$ cat src/rtl/uart_pkg.sv
// Shared UART definitions: receiver state encoding and the fractional baud increment.
package uart_pkg;

   typedef enum logic [2:0] {IDLE, START, DATA, STOP, WAIT_HIGH} uart_state_t;

   // round(baud*os*2^w/clk), evaluated at elaboration in 64-bit arithmetic
   function automatic longint unsigned baud_inc(input longint unsigned clk,
                                                input longint unsigned baud,
                                                input longint unsigned os,
                                                input int unsigned     w);
      longint unsigned num;
      num = (baud * os) << w;
      return (num + clk / 2) / clk;
   endfunction

endpackage

$ cat src/rtl/uart_baud_tick.sv
// Fractional-N oversampling tick generator: the carry out of a phase accumulator
// yields Baud*Oversampling ticks per second on average, never more than one per clk.
module uart_baud_tick
   import uart_pkg::*;
#(
   parameter int unsigned ClkFrequency = 12000000,
   parameter int unsigned Baud         = 2000000,
   parameter int unsigned Oversampling = 4,
   parameter int unsigned AccWidth     = 16
) (
   input  logic clk,
   input  logic rst,
   output logic tick
);

   localparam longint unsigned IncFull =
      baud_inc(64'(ClkFrequency), 64'(Baud), 64'(Oversampling), AccWidth);
   localparam logic [AccWidth:0] Inc = (AccWidth + 1)'(IncFull);

   logic [AccWidth:0] acc;

   always_ff @(posedge clk or posedge rst) begin
      if (rst) begin
         acc <= '0;
      end else begin
         acc <= {1'b0, acc[AccWidth-1:0]} + Inc;
      end
   end

   assign tick = acc[AccWidth];

endmodule

$ cat src/rtl/uart_rx_oversample.sv
// Oversampling UART byte receiver: synchronises and majority-filters rx, decodes 8N1 frames,
// and reports framing errors, line idle and end of packet.
module uart_rx_oversample
   import uart_pkg::*;
#(
   parameter int unsigned ClkFrequency = 12000000,
   parameter int unsigned Baud         = 2000000,
   parameter int unsigned Oversampling = 4,
   parameter int unsigned AccWidth     = 16,
   parameter int unsigned GapBits      = 2
) (
   input  logic       clk,
   input  logic       rst,
   input  logic       rx,
   output logic [7:0] RxD_data,
   output logic       RxD_data_ready,
   output logic       RxD_framing_err,
   output logic       RxD_idle,
   output logic       RxD_endofpacket
);

   localparam int unsigned GapMax = GapBits * Oversampling;
   localparam int PhaseW = $clog2(Oversampling);
   localparam int GapW   = $clog2(GapMax + 1);
   localparam logic [PhaseW-1:0] HalfLast = PhaseW'(Oversampling / 2 - 1);
   localparam logic [PhaseW-1:0] BitLast  = PhaseW'(Oversampling - 1);
   localparam logic [GapW-1:0]   GapSat   = GapW'(GapMax);

   if (Oversampling < 4 || Oversampling % 2 != 0) begin : g_bad_oversampling
      $error("uart_rx_oversample: Oversampling must be >= 4 and even");
   end
   if (64'(ClkFrequency) < 64'(Baud) * 64'(Oversampling)) begin : g_bad_clock
      $error("uart_rx_oversample: ClkFrequency must be >= Baud*Oversampling");
   end

   logic              tick;
   logic [1:0]        sync;
   logic [2:0]        hist;
   logic              rx_bit;
   uart_state_t       state;
   logic [PhaseW-1:0] phase;
   logic [2:0]        bitcnt;
   logic [7:0]        shreg;
   logic [GapW-1:0]   gap_cnt;
   logic              pending;

   uart_baud_tick #(
      .ClkFrequency(ClkFrequency),
      .Baud(Baud),
      .Oversampling(Oversampling),
      .AccWidth(AccWidth)
   ) u_baud_tick (
      .clk(clk),
      .rst(rst),
      .tick(tick)
   );

   // Synchroniser and filter reset to the idle (high) line level
   always_ff @(posedge clk or posedge rst) begin
      if (rst) begin
         sync <= 2'b11;
         hist <= 3'b111;
      end else begin
         sync <= {sync[0], rx};
         if (tick) begin
            hist <= {hist[1:0], sync[1]};
         end
      end
   end

   assign rx_bit = (hist[0] & hist[1]) | (hist[0] & hist[2]) | (hist[1] & hist[2]);

   always_ff @(posedge clk or posedge rst) begin
      if (rst) begin
         state           <= IDLE;
         phase           <= '0;
         bitcnt          <= '0;
         shreg           <= '0;
         gap_cnt         <= GapSat;
         pending         <= 1'b0;
         RxD_data        <= '0;
         RxD_data_ready  <= 1'b0;
         RxD_framing_err <= 1'b0;
         RxD_idle        <= 1'b1;
         RxD_endofpacket <= 1'b0;
      end else begin
         RxD_data_ready  <= 1'b0;
         RxD_framing_err <= 1'b0;
         RxD_endofpacket <= 1'b0;
         if (tick) begin
            case (state)
               IDLE: begin
                  if (!rx_bit) begin
                     state    <= START;
                     phase    <= '0;
                     gap_cnt  <= '0;
                     RxD_idle <= 1'b0;
                  end else if (gap_cnt != GapSat) begin
                     gap_cnt <= gap_cnt + 1'b1;
                     if (gap_cnt == GapSat - 1'b1) begin
                        RxD_idle <= 1'b1;
                        if (pending) begin
                           RxD_endofpacket <= 1'b1;
                           pending         <= 1'b0;
                        end
                     end
                  end
               end
               // A start bit that is gone by mid-bit was a glitch
               START: begin
                  if (phase == HalfLast) begin
                     phase  <= '0;
                     bitcnt <= '0;
                     state  <= rx_bit ? IDLE : DATA;
                  end else begin
                     phase <= phase + 1'b1;
                  end
               end
               DATA: begin
                  if (phase == BitLast) begin
                     phase <= '0;
                     shreg <= {rx_bit, shreg[7:1]};
                     if (bitcnt == 3'd7) begin
                        state <= STOP;
                     end else begin
                        bitcnt <= bitcnt + 1'b1;
                     end
                  end else begin
                     phase <= phase + 1'b1;
                  end
               end
               STOP: begin
                  if (phase == BitLast) begin
                     phase <= '0;
                     if (rx_bit) begin
                        RxD_data       <= shreg;
                        RxD_data_ready <= 1'b1;
                        pending        <= 1'b1;
                        state          <= IDLE;
                     end else begin
                        RxD_framing_err <= 1'b1;
                        state           <= WAIT_HIGH;
                     end
                  end else begin
                     phase <= phase + 1'b1;
                  end
               end
               WAIT_HIGH: begin
                  if (rx_bit) begin
                     state <= IDLE;
                  end
               end
               default: state <= IDLE;
            endcase
         end
      end
   end

endmodule

$ cat config.mk
export PLATFORM = asap7
export DESIGN_NAME = uart_rx_oversample
export DESIGN_NICKNAME = d
export VERILOG_FILES = /design/src/rtl/uart_pkg.sv /design/src/rtl/uart_baud_tick.sv /design/src/rtl/uart_rx_oversample.sv
export SDC_FILE = /design/constraint.sdc
export NUM_CORES = 1
export LEC_CHECK = 0
export BUFFER_PORTS_ARGS = -buffer_cell BUFx2_ASAP7_75t_R
export CORE_MARGIN = 3
export CORE_UTILIZATION = 45
export CORNER = BC
export CTS_BUF_LIST = BUFx2_ASAP7_75t_R
export DETAILED_ROUTE_END_ITERATION = 8
export PLACE_DENSITY = 0.72
export SLEW_MARGIN = 10
export SYNTH_ARGS = -nofsm -noshare
export SYNTH_HDL_FRONTEND = slang
export SYNTH_SLANG_ARGS = --single-unit
$ cat constraint.sdc
# times in ps, capacitances in fF
create_clock -name clk -period 210 [get_ports clk]
set_clock_uncertainty 10 [all_clocks]
set_input_delay 31.5 -clock clk [delete_from_list [all_inputs] [get_ports clk]]
set_output_delay 31.5 -clock clk [all_outputs]
set_load 0.5 [all_outputs]
==> results of run 1 <==
kinds of logic (layout without fill, tap and decap cells):
logic type / after synthesis / count (layout)
AO/OA/AOI/OAI: 58 / 58
XOR/XNOR: 17 / 17
adder cells (fa/ha/maj): 1 / 1
buffers and inverters: 35 / 69
flip-flops: 55 / 55
other: 1 / 55
AND/OR/NAND/NOR: 72 / 72
per-stage QoR:
stage	worst slack [ps]	power (W)	instance area [sq um]	util, %
floorplan	12.6	0.000993	41.8	-
global placement	11.1	0.00108	45.4	54.8
detailed placement	10.5	0.00109	45.4	54.8
CTS	3.68	0.00127	46.6	56.3
global route	1.08	0.00132	46.6	56.4
finish	5.44	0.00127	46.6	56.4
routing by layer:
metal,global-route usage [%],vias to the layer above
M1,-,899
M2,7.11,1294
M3,6.07,61
M4,1.13,8
M5,0.669,0
M6,0,0
M7,0,-
layout make-up:
cell class / count / area (sq um)
sequential: 55 / 20.8
timing repair buffer: 33 / 2.73
fill: 426 / 36.1
clock buffer: 5 / 0.365
inverter: 28 / 1.30
tap: 66 / 1.92
clock inverter: 3 / 0.539
multi-input combinational: 148 / 16.5
tie: 55 / 2.41
how the worst max path moves through the flow:
stage | from | end
3_3_place_gp | hist[1] | state[1]
6_report | hist[1] | state[1]
3_5_place_dp | state[0] | pending
4_1_cts | state[0] | pending
5_1_grt | state[2] | state[1]
2_1_floorplan | state[2] | pending
worst reg2reg max path: stages (launching register included):
cell and delay, ps:
DFFASRHQNx1_ASAP7_75t_R 56, MAJx2_ASAP7_75t_R 36, AND4x1_ASAP7_75t_R 19, OR4x1_ASAP7_75t_R 35, NOR2x1_ASAP7_75t_R 19, OA21x2_ASAP7_75t_R 20
synth_stat cells:
cell	number	area share, %
AO21x2_ASAP7_75t_R	2	0.52
NOR2x1_ASAP7_75t_R	9	2.0
AND2x2_ASAP7_75t_R	22	4.9
AOI211x1_ASAP7_75t_R	1	0.44
INVx5_ASAP7_75t_R	1	0.26
AND3x1_ASAP7_75t_R	1	0.22
BUFx6f_ASAP7_75t_R	2	0.74
OAI22x1_ASAP7_75t_R	1	0.37
NAND2x2_ASAP7_75t_R	1	0.37
BUFx2_ASAP7_75t_R	2	0.37
OR5x1_ASAP7_75t_R	2	0.59
OA31x2_ASAP7_75t_R	1	0.55
NAND2x1_ASAP7_75t_R	7	1.6
NOR3x1_ASAP7_75t_R	2	0.81
AND4x1_ASAP7_75t_R	3	0.78
AO211x2_ASAP7_75t_R	2	1.2
OA211x2_ASAP7_75t_R	2	0.59
INVx1_ASAP7_75t_R	26	2.9
TIEHIx1_ASAP7_75t_R	1	0.11
XNOR2x1_ASAP7_75t_R	1	0.44
MAJx2_ASAP7_75t_R	1	0.33
OR3x1_ASAP7_75t_R	9	2.0
OR2x2_ASAP7_75t_R	8	1.8
XNOR2x2_ASAP7_75t_R	10	4.1
INVx2_ASAP7_75t_R	1	0.15
NAND3x2_ASAP7_75t_R	1	0.74
AO21x1_ASAP7_75t_R	9	2.0
OAI21x1_ASAP7_75t_R	6	1.8
OR2x4_ASAP7_75t_R	1	0.30
BUFx3_ASAP7_75t_R	3	0.67
XOR2x2_ASAP7_75t_R	6	2.4
OR4x1_ASAP7_75t_R	6	1.6
AOI21x1_ASAP7_75t_R	22	6.5
OA21x2_ASAP7_75t_R	12	3.1
DFFASRHQNx1_ASAP7_75t_R	55	53
flip-flops by register name, indices dropped and copies added, names as in the netlist, 2 cells and up:
signal,count
bitcnt,3
gap_cnt,4
phase,2
hist,3
state,3
shreg,8
sync,2
RxD_data,8
u_baud_tick.acc,17
power breakdown:
part	leakage [nW]	switching (W)	internal (W)
sequential	6.47	0.000101	0.000496
combinational	15.5	0.000239	0.000242
clock	0.480	0.000143	0.0000481
repair_timing:
| action | in CTS | in global routing |
|---|---|---|
| setup endpoints to repair | 0 | 7 |
| gates resized for setup | 0 | 1 |
| hold endpoints to repair | 49 | 2 |
| hold buffers | 4 | 1 |
layout by cell type (no fill, tap or decap), drive strengths merged, types with 3 or more instances in the layout:
master,Yosys,final
BUF,7,38
OR3,9,9
OA21,12,12
OR2,9,9
OR4,6,6
AOI21,22,22
OAI21,6,6
TIEHI,1,55
NOR2,9,9
DFFASRHQN,55,55
XNOR2,11,11
XOR2,6,6
AND4,3,3
AO21,11,11
AND2,22,22
NAND2,8,8
INV,28,30
==> metrics list, run 1 <==
- Static timing analysis puts the maximum clock frequency at 4.89 GHz.
- Aggregate negative setup slack: 0 ps
- For the worst setup path, the data required time is 234 ps.
* Power per cell area: 27200 nW/um^2
- For the worst flop-to-flop path, the logic depth is 5.
- After clock tree synthesis, the clock-pin slew on the worst setup and hold paths is 40 ps.
* Total clock sinks: 55
- Total die area: 236 sq um
- Setup repair after global routing missed its margin: false
* Clock root cell: BUFx2_ASAP7_75t_R
* Reg-to-Reg End: state[1]
* Chip Height: 15.4 um
- Among cell families on the critical path, the largest total delay comes from simple AND/OR/NAND/NOR gates.
* M2 routed wirelength after detailed routing: 251 um
- Post-CTS setup buffer count: 0
* Delay of the slowest cell on the worst path: 56 ps
- Number of I/O port buffers: 14
- The repair_antennas step left the layout with diodes totalling 0.
- Class of the tightest hold or removal check: in -> async
- Worst path cell trace: MAJx2, AND4x1, OR4x1, NOR2x1, OA21x2
- Number of levels in the clock H-tree: 2
* Warning count from the yosys run: 1
- DR pass1 iterations: 3
- Among all stages on the critical path, the largest delay is contributed by DFFASRHQNx1_ASAP7_75t_R.
- Setup violations remaining at the end of the flow were counted as 0.
- The critical path is of the reg -> reg type.
- Clock insertion delay at the later pin of the skew report: 46 ps
- Compound-cell area share of the yosys netlist: 17.1%
* Remaining max-slew budget at the tightest pin: 67.7%
- The worst-case IR drop observed on VDD is 6.33 mV.
* Syn Std Cell Area: 39.4 sq um
* Pin count of the biggest net entering global routing: 56
* Length of routed M4 wiring: 29 um
* Basic-gate share of the synthesized area counting and, or, nand and nor cells: 17.6%
- After detailed routing, the average wire length per cell comes to 1.47 um.
- Number of nets with antenna violations after detailed routing: 0
* Via count: 2262
* Total Routed Length: 576 um
- Reg-to-reg slack, setup: 5 ps
- Placer's final routability congestion estimate: 0.566
- DRC: 0
- In this run the critical register-to-register path is launched from hist[1].
* Row Count: 33
* Count of nets after finishing: 329
- Count of final max-slew check failures: 0
* Area of the core: 82.8 sq um
- Reported leakage power: 22.5 nW
- The number of clock buffers added by TritonCTS is 5.
- Flops & latches, synth: 55
- Area Overhead vs Synth: 18.3%
- After Yosys synthesis, full adders, half adders and majority gates account for 0.333% of the synthesized area.
* Gate Count Post-Synth: 239
- In this run the horizontal extent of the chip is 15.4 um.
- Number of global-route vias before repair: 2172
- The first global-routing pass estimated 983 um of wire.
* Critical path launch point type: flop
* Register area share after synthesis: 52.9%
- Status: finished clean
* Total gr overflow: 0
- Crit path arrival time: 229 ps
- Once detailed placement completed, the half-perimeter wirelength came to 437 um.
* Buffers and inverters on the worst path: 0
* Maximum buffer depth of the clock tree: 2
* Overall Global Routing Usage: 3.09%
* Transition at the pin with the smallest max-transition slack: 103 ps
* IO Count: 15
* Maximum fanout along the worst path: 9
- Capturing element type of the critical path: flop
- Placed cell count: 380
- Once the floorplan was initialized, standard cells occupied 47.6% of the core.
- Share of the synthesized netlist area taken by xor and xnor gates: 6.96%
* Detailed router's first-iteration violation count: 118
- Final hold viol count: 0
- Layout cell share with drive strength beyond 1: 34.6%
* Minimum period implied by the final worst setup slack: 205 ps
- Clock tree from TritonCTS: built
- Avg Inst Size Synth: 0.165 sq um
- Using the TritonRoute via totals, the vias-per-cell ratio works out to 5.76.
- Signal routing reaches up to M5.
* Period utilisation layout: 97.4%
- By area, the combinational part of the netlist is dominated by simple AND/OR/NAND/NOR gates.
- Count of unique library cells instantiated by Yosys: 35
- In this run the number of cells on the critical path is 5.
- Max-cap violation count: 0
* Total M3 wirelength after detailed routing: 288 um
- Final std cells w/o fill: 393
* Worst hold slack after final layout: 7.01 ps
Note: power is estimated with default switching activity, not from simulation.
==> run 2, diff against run 1 <==
Settings changed: BUFFER_PORTS_ARGS -buffer_cell BUFx2_ASAP7_75t_R to unset, DONT_BUFFER_PORTS set to 1, PLACE_DENSITY 0.72 to 0.7.
==> metrics list, run 2 (synthesized netlist as in run 1, its figures left out) <==
- Number of gates resized after cts: 0 (unchanged)
- The detailed-routing iteration count for the pre-antenna-repair pass was 4 (+1).
* Clock insertion delay at the later pin of the skew report: 45 ps (about the same)
* Chip Height: 15.4 um (unchanged)
- Total die area: 236 sq um (unchanged)
- Worst path cell trace: BUFx3, OR3x1, OR4x1, INVx5, AO21x2
- The power density over the cells is 26800 nW/um^2 (-1.5%).
- Internal power summed over all cells: 0.000763 W (-2.9%)
* Clock tree from TritonCTS: built
* Worst Path Class, Setup: reg -> reg
- The number of CTS-inserted buffers is 5 (unchanged).
- Critical path launch point type: flop
- The first-pass GRT wire length is 969 um (-1.4%).
* Detailed router's first-iteration violation count: 83 (-30%)
- The net count of the finished layout was 319 (-3.0%).
* Crit path arrival time: 227 ps (-2 ps)
- Total clock sinks: 55 (unchanged)
* Number of I/O port buffers: 0 (-14)
- The time the worst path needs with I/O delays and setup was 204 ps (-0.260 ps).
- Final core utilization: 55.7% (-0.62 points)
* Top library cells by usage in the layout, fill and taps aside: DFFASRHQNx1_ASAP7_75t_R, TIEHIx1_ASAP7_75t_R, INVx1_ASAP7_75t_R, AND2x2_ASAP7_75t_R, AOI21x1_ASAP7_75t_R
- Average via count per standard cell: 5.96 (+3.6%)
- The total of endpoints with negative setup slack in the final report was 0 (unchanged).
- The total routed wire length on the M2 layer was 252 um (+0.40%).
- The hold slack was 7.74 ps (+0.729 ps).
- Proportion of total power due to net switching: 38.2% (+0.17 points)
- Post-detailed-route wirelength per cell: 1.49 um (+1.7%)
* Final hold viol count: 0 (unchanged)
- Area of the core: 82.8 sq um (unchanged)
* Seq pwr share: 48.3% (+1.3 points)
- Layout cell share with drive strength beyond 1: 32.2% (-2.4 points)
- The number of placed I/O pins is 15 (unchanged).
* Footprint of the flip-flops and latches: 20.8 sq um (unchanged)
* Clock power frac: 15.3% (+0.2 points)
- The total wire length came to 571 um (-0.87%).
- Clock root cell: BUFx2_ASAP7_75t_R
- Starting density of the core: 47.6% (unchanged)
* Capturing element type of the critical path: flop
- Number of nets with antenna violations after detailed routing: 0 (unchanged)
- The maximum operating frequency came to 4.89 GHz (+0.13%).
- Period utilisation layout: 97.3% (-0.12 points)
- The wire length on M4 was 40 um (+38%).
- Total gr overflow: 0 (unchanged)
* Largest register by flop count: u_baud_tick.acc
- On the critical path, the stage with the largest delay is an instance of OR4x1_ASAP7_75t_R.
- DRC: 0 (unchanged)
* Die outline width: 15.4 um (unchanged)
- The largest voltage drop on the vdd net is 8.26 mV (+30%).
* Final HPWL from detailed placement: 429 um (-1.8%)
* Area Overhead vs Synth: 17.1%
* Row Count: 33 (unchanged)
- Number of flip-flops in the largest register: 17 (unchanged)
- Number of global-route vias before repair: 2111 (-2.8%)
- Antenna fix cells: 0 (unchanged)
- Via count: 2284 (+0.97%)
* Net Switching: 0.000473 W (-2.2%)
- The worst relative slew slack was 75.5% (+7.8 points).
- Total M3 wirelength after detailed routing: 269 um (-6.6%)
* Count of final max-slew check failures: 0 (unchanged)
- Aggregate negative setup slack: 0 ps (unchanged)
- Clock transition time at the flip-flop clock pins of the worst setup and hold paths: 38 ps (-2 ps)
* Reported leakage power: 22.0 nW (-2.3%)
- The number of buffers on the longest clock path is 2 (unchanged).
- The maximum number of pins on one net before global-route repair is 44 (-21%).
- The number of filler instances in the final layout was 429 (+0.70%).
- The worst hold path belongs to the class in -> async.
- Placer's final routability congestion estimate: 0.541 (-4.5%)
- The largest driver fanout on the critical path is 10 (+1).
- Max-cap violation count: 0 (unchanged)
* Critical path required time: 233 ps (about the same)
- The number of levels the H-tree was split into was 2 (unchanged).
- The largest registers in the layout are u_baud_tick.acc (17), RxD_data (8), shreg (8).
- Setup repair after global routing missed its margin: false
- Overall Global Routing Usage: 3.08% (-0.016 points)
* Status: finished clean
* Logic gate share of total power: 36.4% (-1.5 points)
- Transition at the pin with the smallest max-transition slack: 78.4 ps (-24.8 ps)
- The peak per-stage delay on the critical path is 49 ps (-6 ps).
- Total area of multi-input combinational cells: 16.5 sq um (about the same)
run 2: cell count changes in the layout (fill, tap and decap cells not counted), sizes merged:
cell     delta
BUF        -10
CKINVDC     +1
INV         -1
run 2: worst max-delay path, delay by kind of cell (launching register included):
| family | cells | cell delay, ps |
|---|---|---|
| AND/OR/NAND/NOR | 2 | 76 |
| flip-flops | 1 | 45 |
| buffers and inverters | 2 | 43 |
| AO/OA/AOI/OAI | 1 | 16 |
run 2: per-layer routing:
metal,vias to the layer above,global-route usage [%],part of all wire [%]
M6,0,0,0
M4,11,1.18,7.0
M5,2,0.618,1.4
M1,879,-,-
M3,83,5.75,47
M7,-,0,0
M2,1309,7.41,44
run 2: final cells by class:
cell class              instances  share of cell area, %
flip-flops and latches         55                   45.2
multi-input cells             148                   35.8
tie cells                      55                   5.21
repair buffers                 23                   4.39
well taps                      66                   4.17
inverters                      28                   2.81
clock inverters                 3                   1.61
clock buffers                   5                  0.790
run 2: power groups by stage:
| stage | logic (W) | clock network, W | registers [W] |
|---|---|---|---|
| 2_1_floorplan | 0.000388 | 0 | 0.000604 |
| 3_3_place_gp | 0.000439 | 0 | 0.000610 |
| 4_1_cts | 0.000445 | 0.000193 | 0.000601 |
| 6_report | 0.000449 | 0.000190 | 0.000597 |
| 3_5_place_dp | 0.000441 | 0 | 0.000612 |
| 5_1_grt | 0.000477 | 0.000205 | 0.000607 |
run 2: worst paths after layout:
kind                                from        to  slack [ps]  cells past startpoint
worst max-delay path            state[0]   pending           6                      5
worst min-delay path                 rst   sync[0]           8                      3
worst max register to register  state[0]   pending           6                      5
worst min register to register   sync[0]   sync[1]          22                      1
max in group asynchronous            rst  shreg[7]         122                      4
min in group clk                      rx   sync[0]           8                      4
run 2: repair_timing:
action | 4_1_cts | 5_1_grt
setup buffers | 0 | 2
endpoints found under the setup margin | 0 | 2
hold endpoints to repair | 13 | 0
hold buffers | 7 | 0
run 2: per-stage QoR:
stage               cell area [sq um]  setup slack, ps  std cells  total power (W)
finish                           46.1             5.70        383          0.00124
floorplan                        41.8             12.6        293         0.000993
CTS                              46.0             4.32        381          0.00124
detailed placement               44.3             10.5        366          0.00105
global placement                 44.3             10.9        366          0.00105
global route                     46.1            0.399        383          0.00129
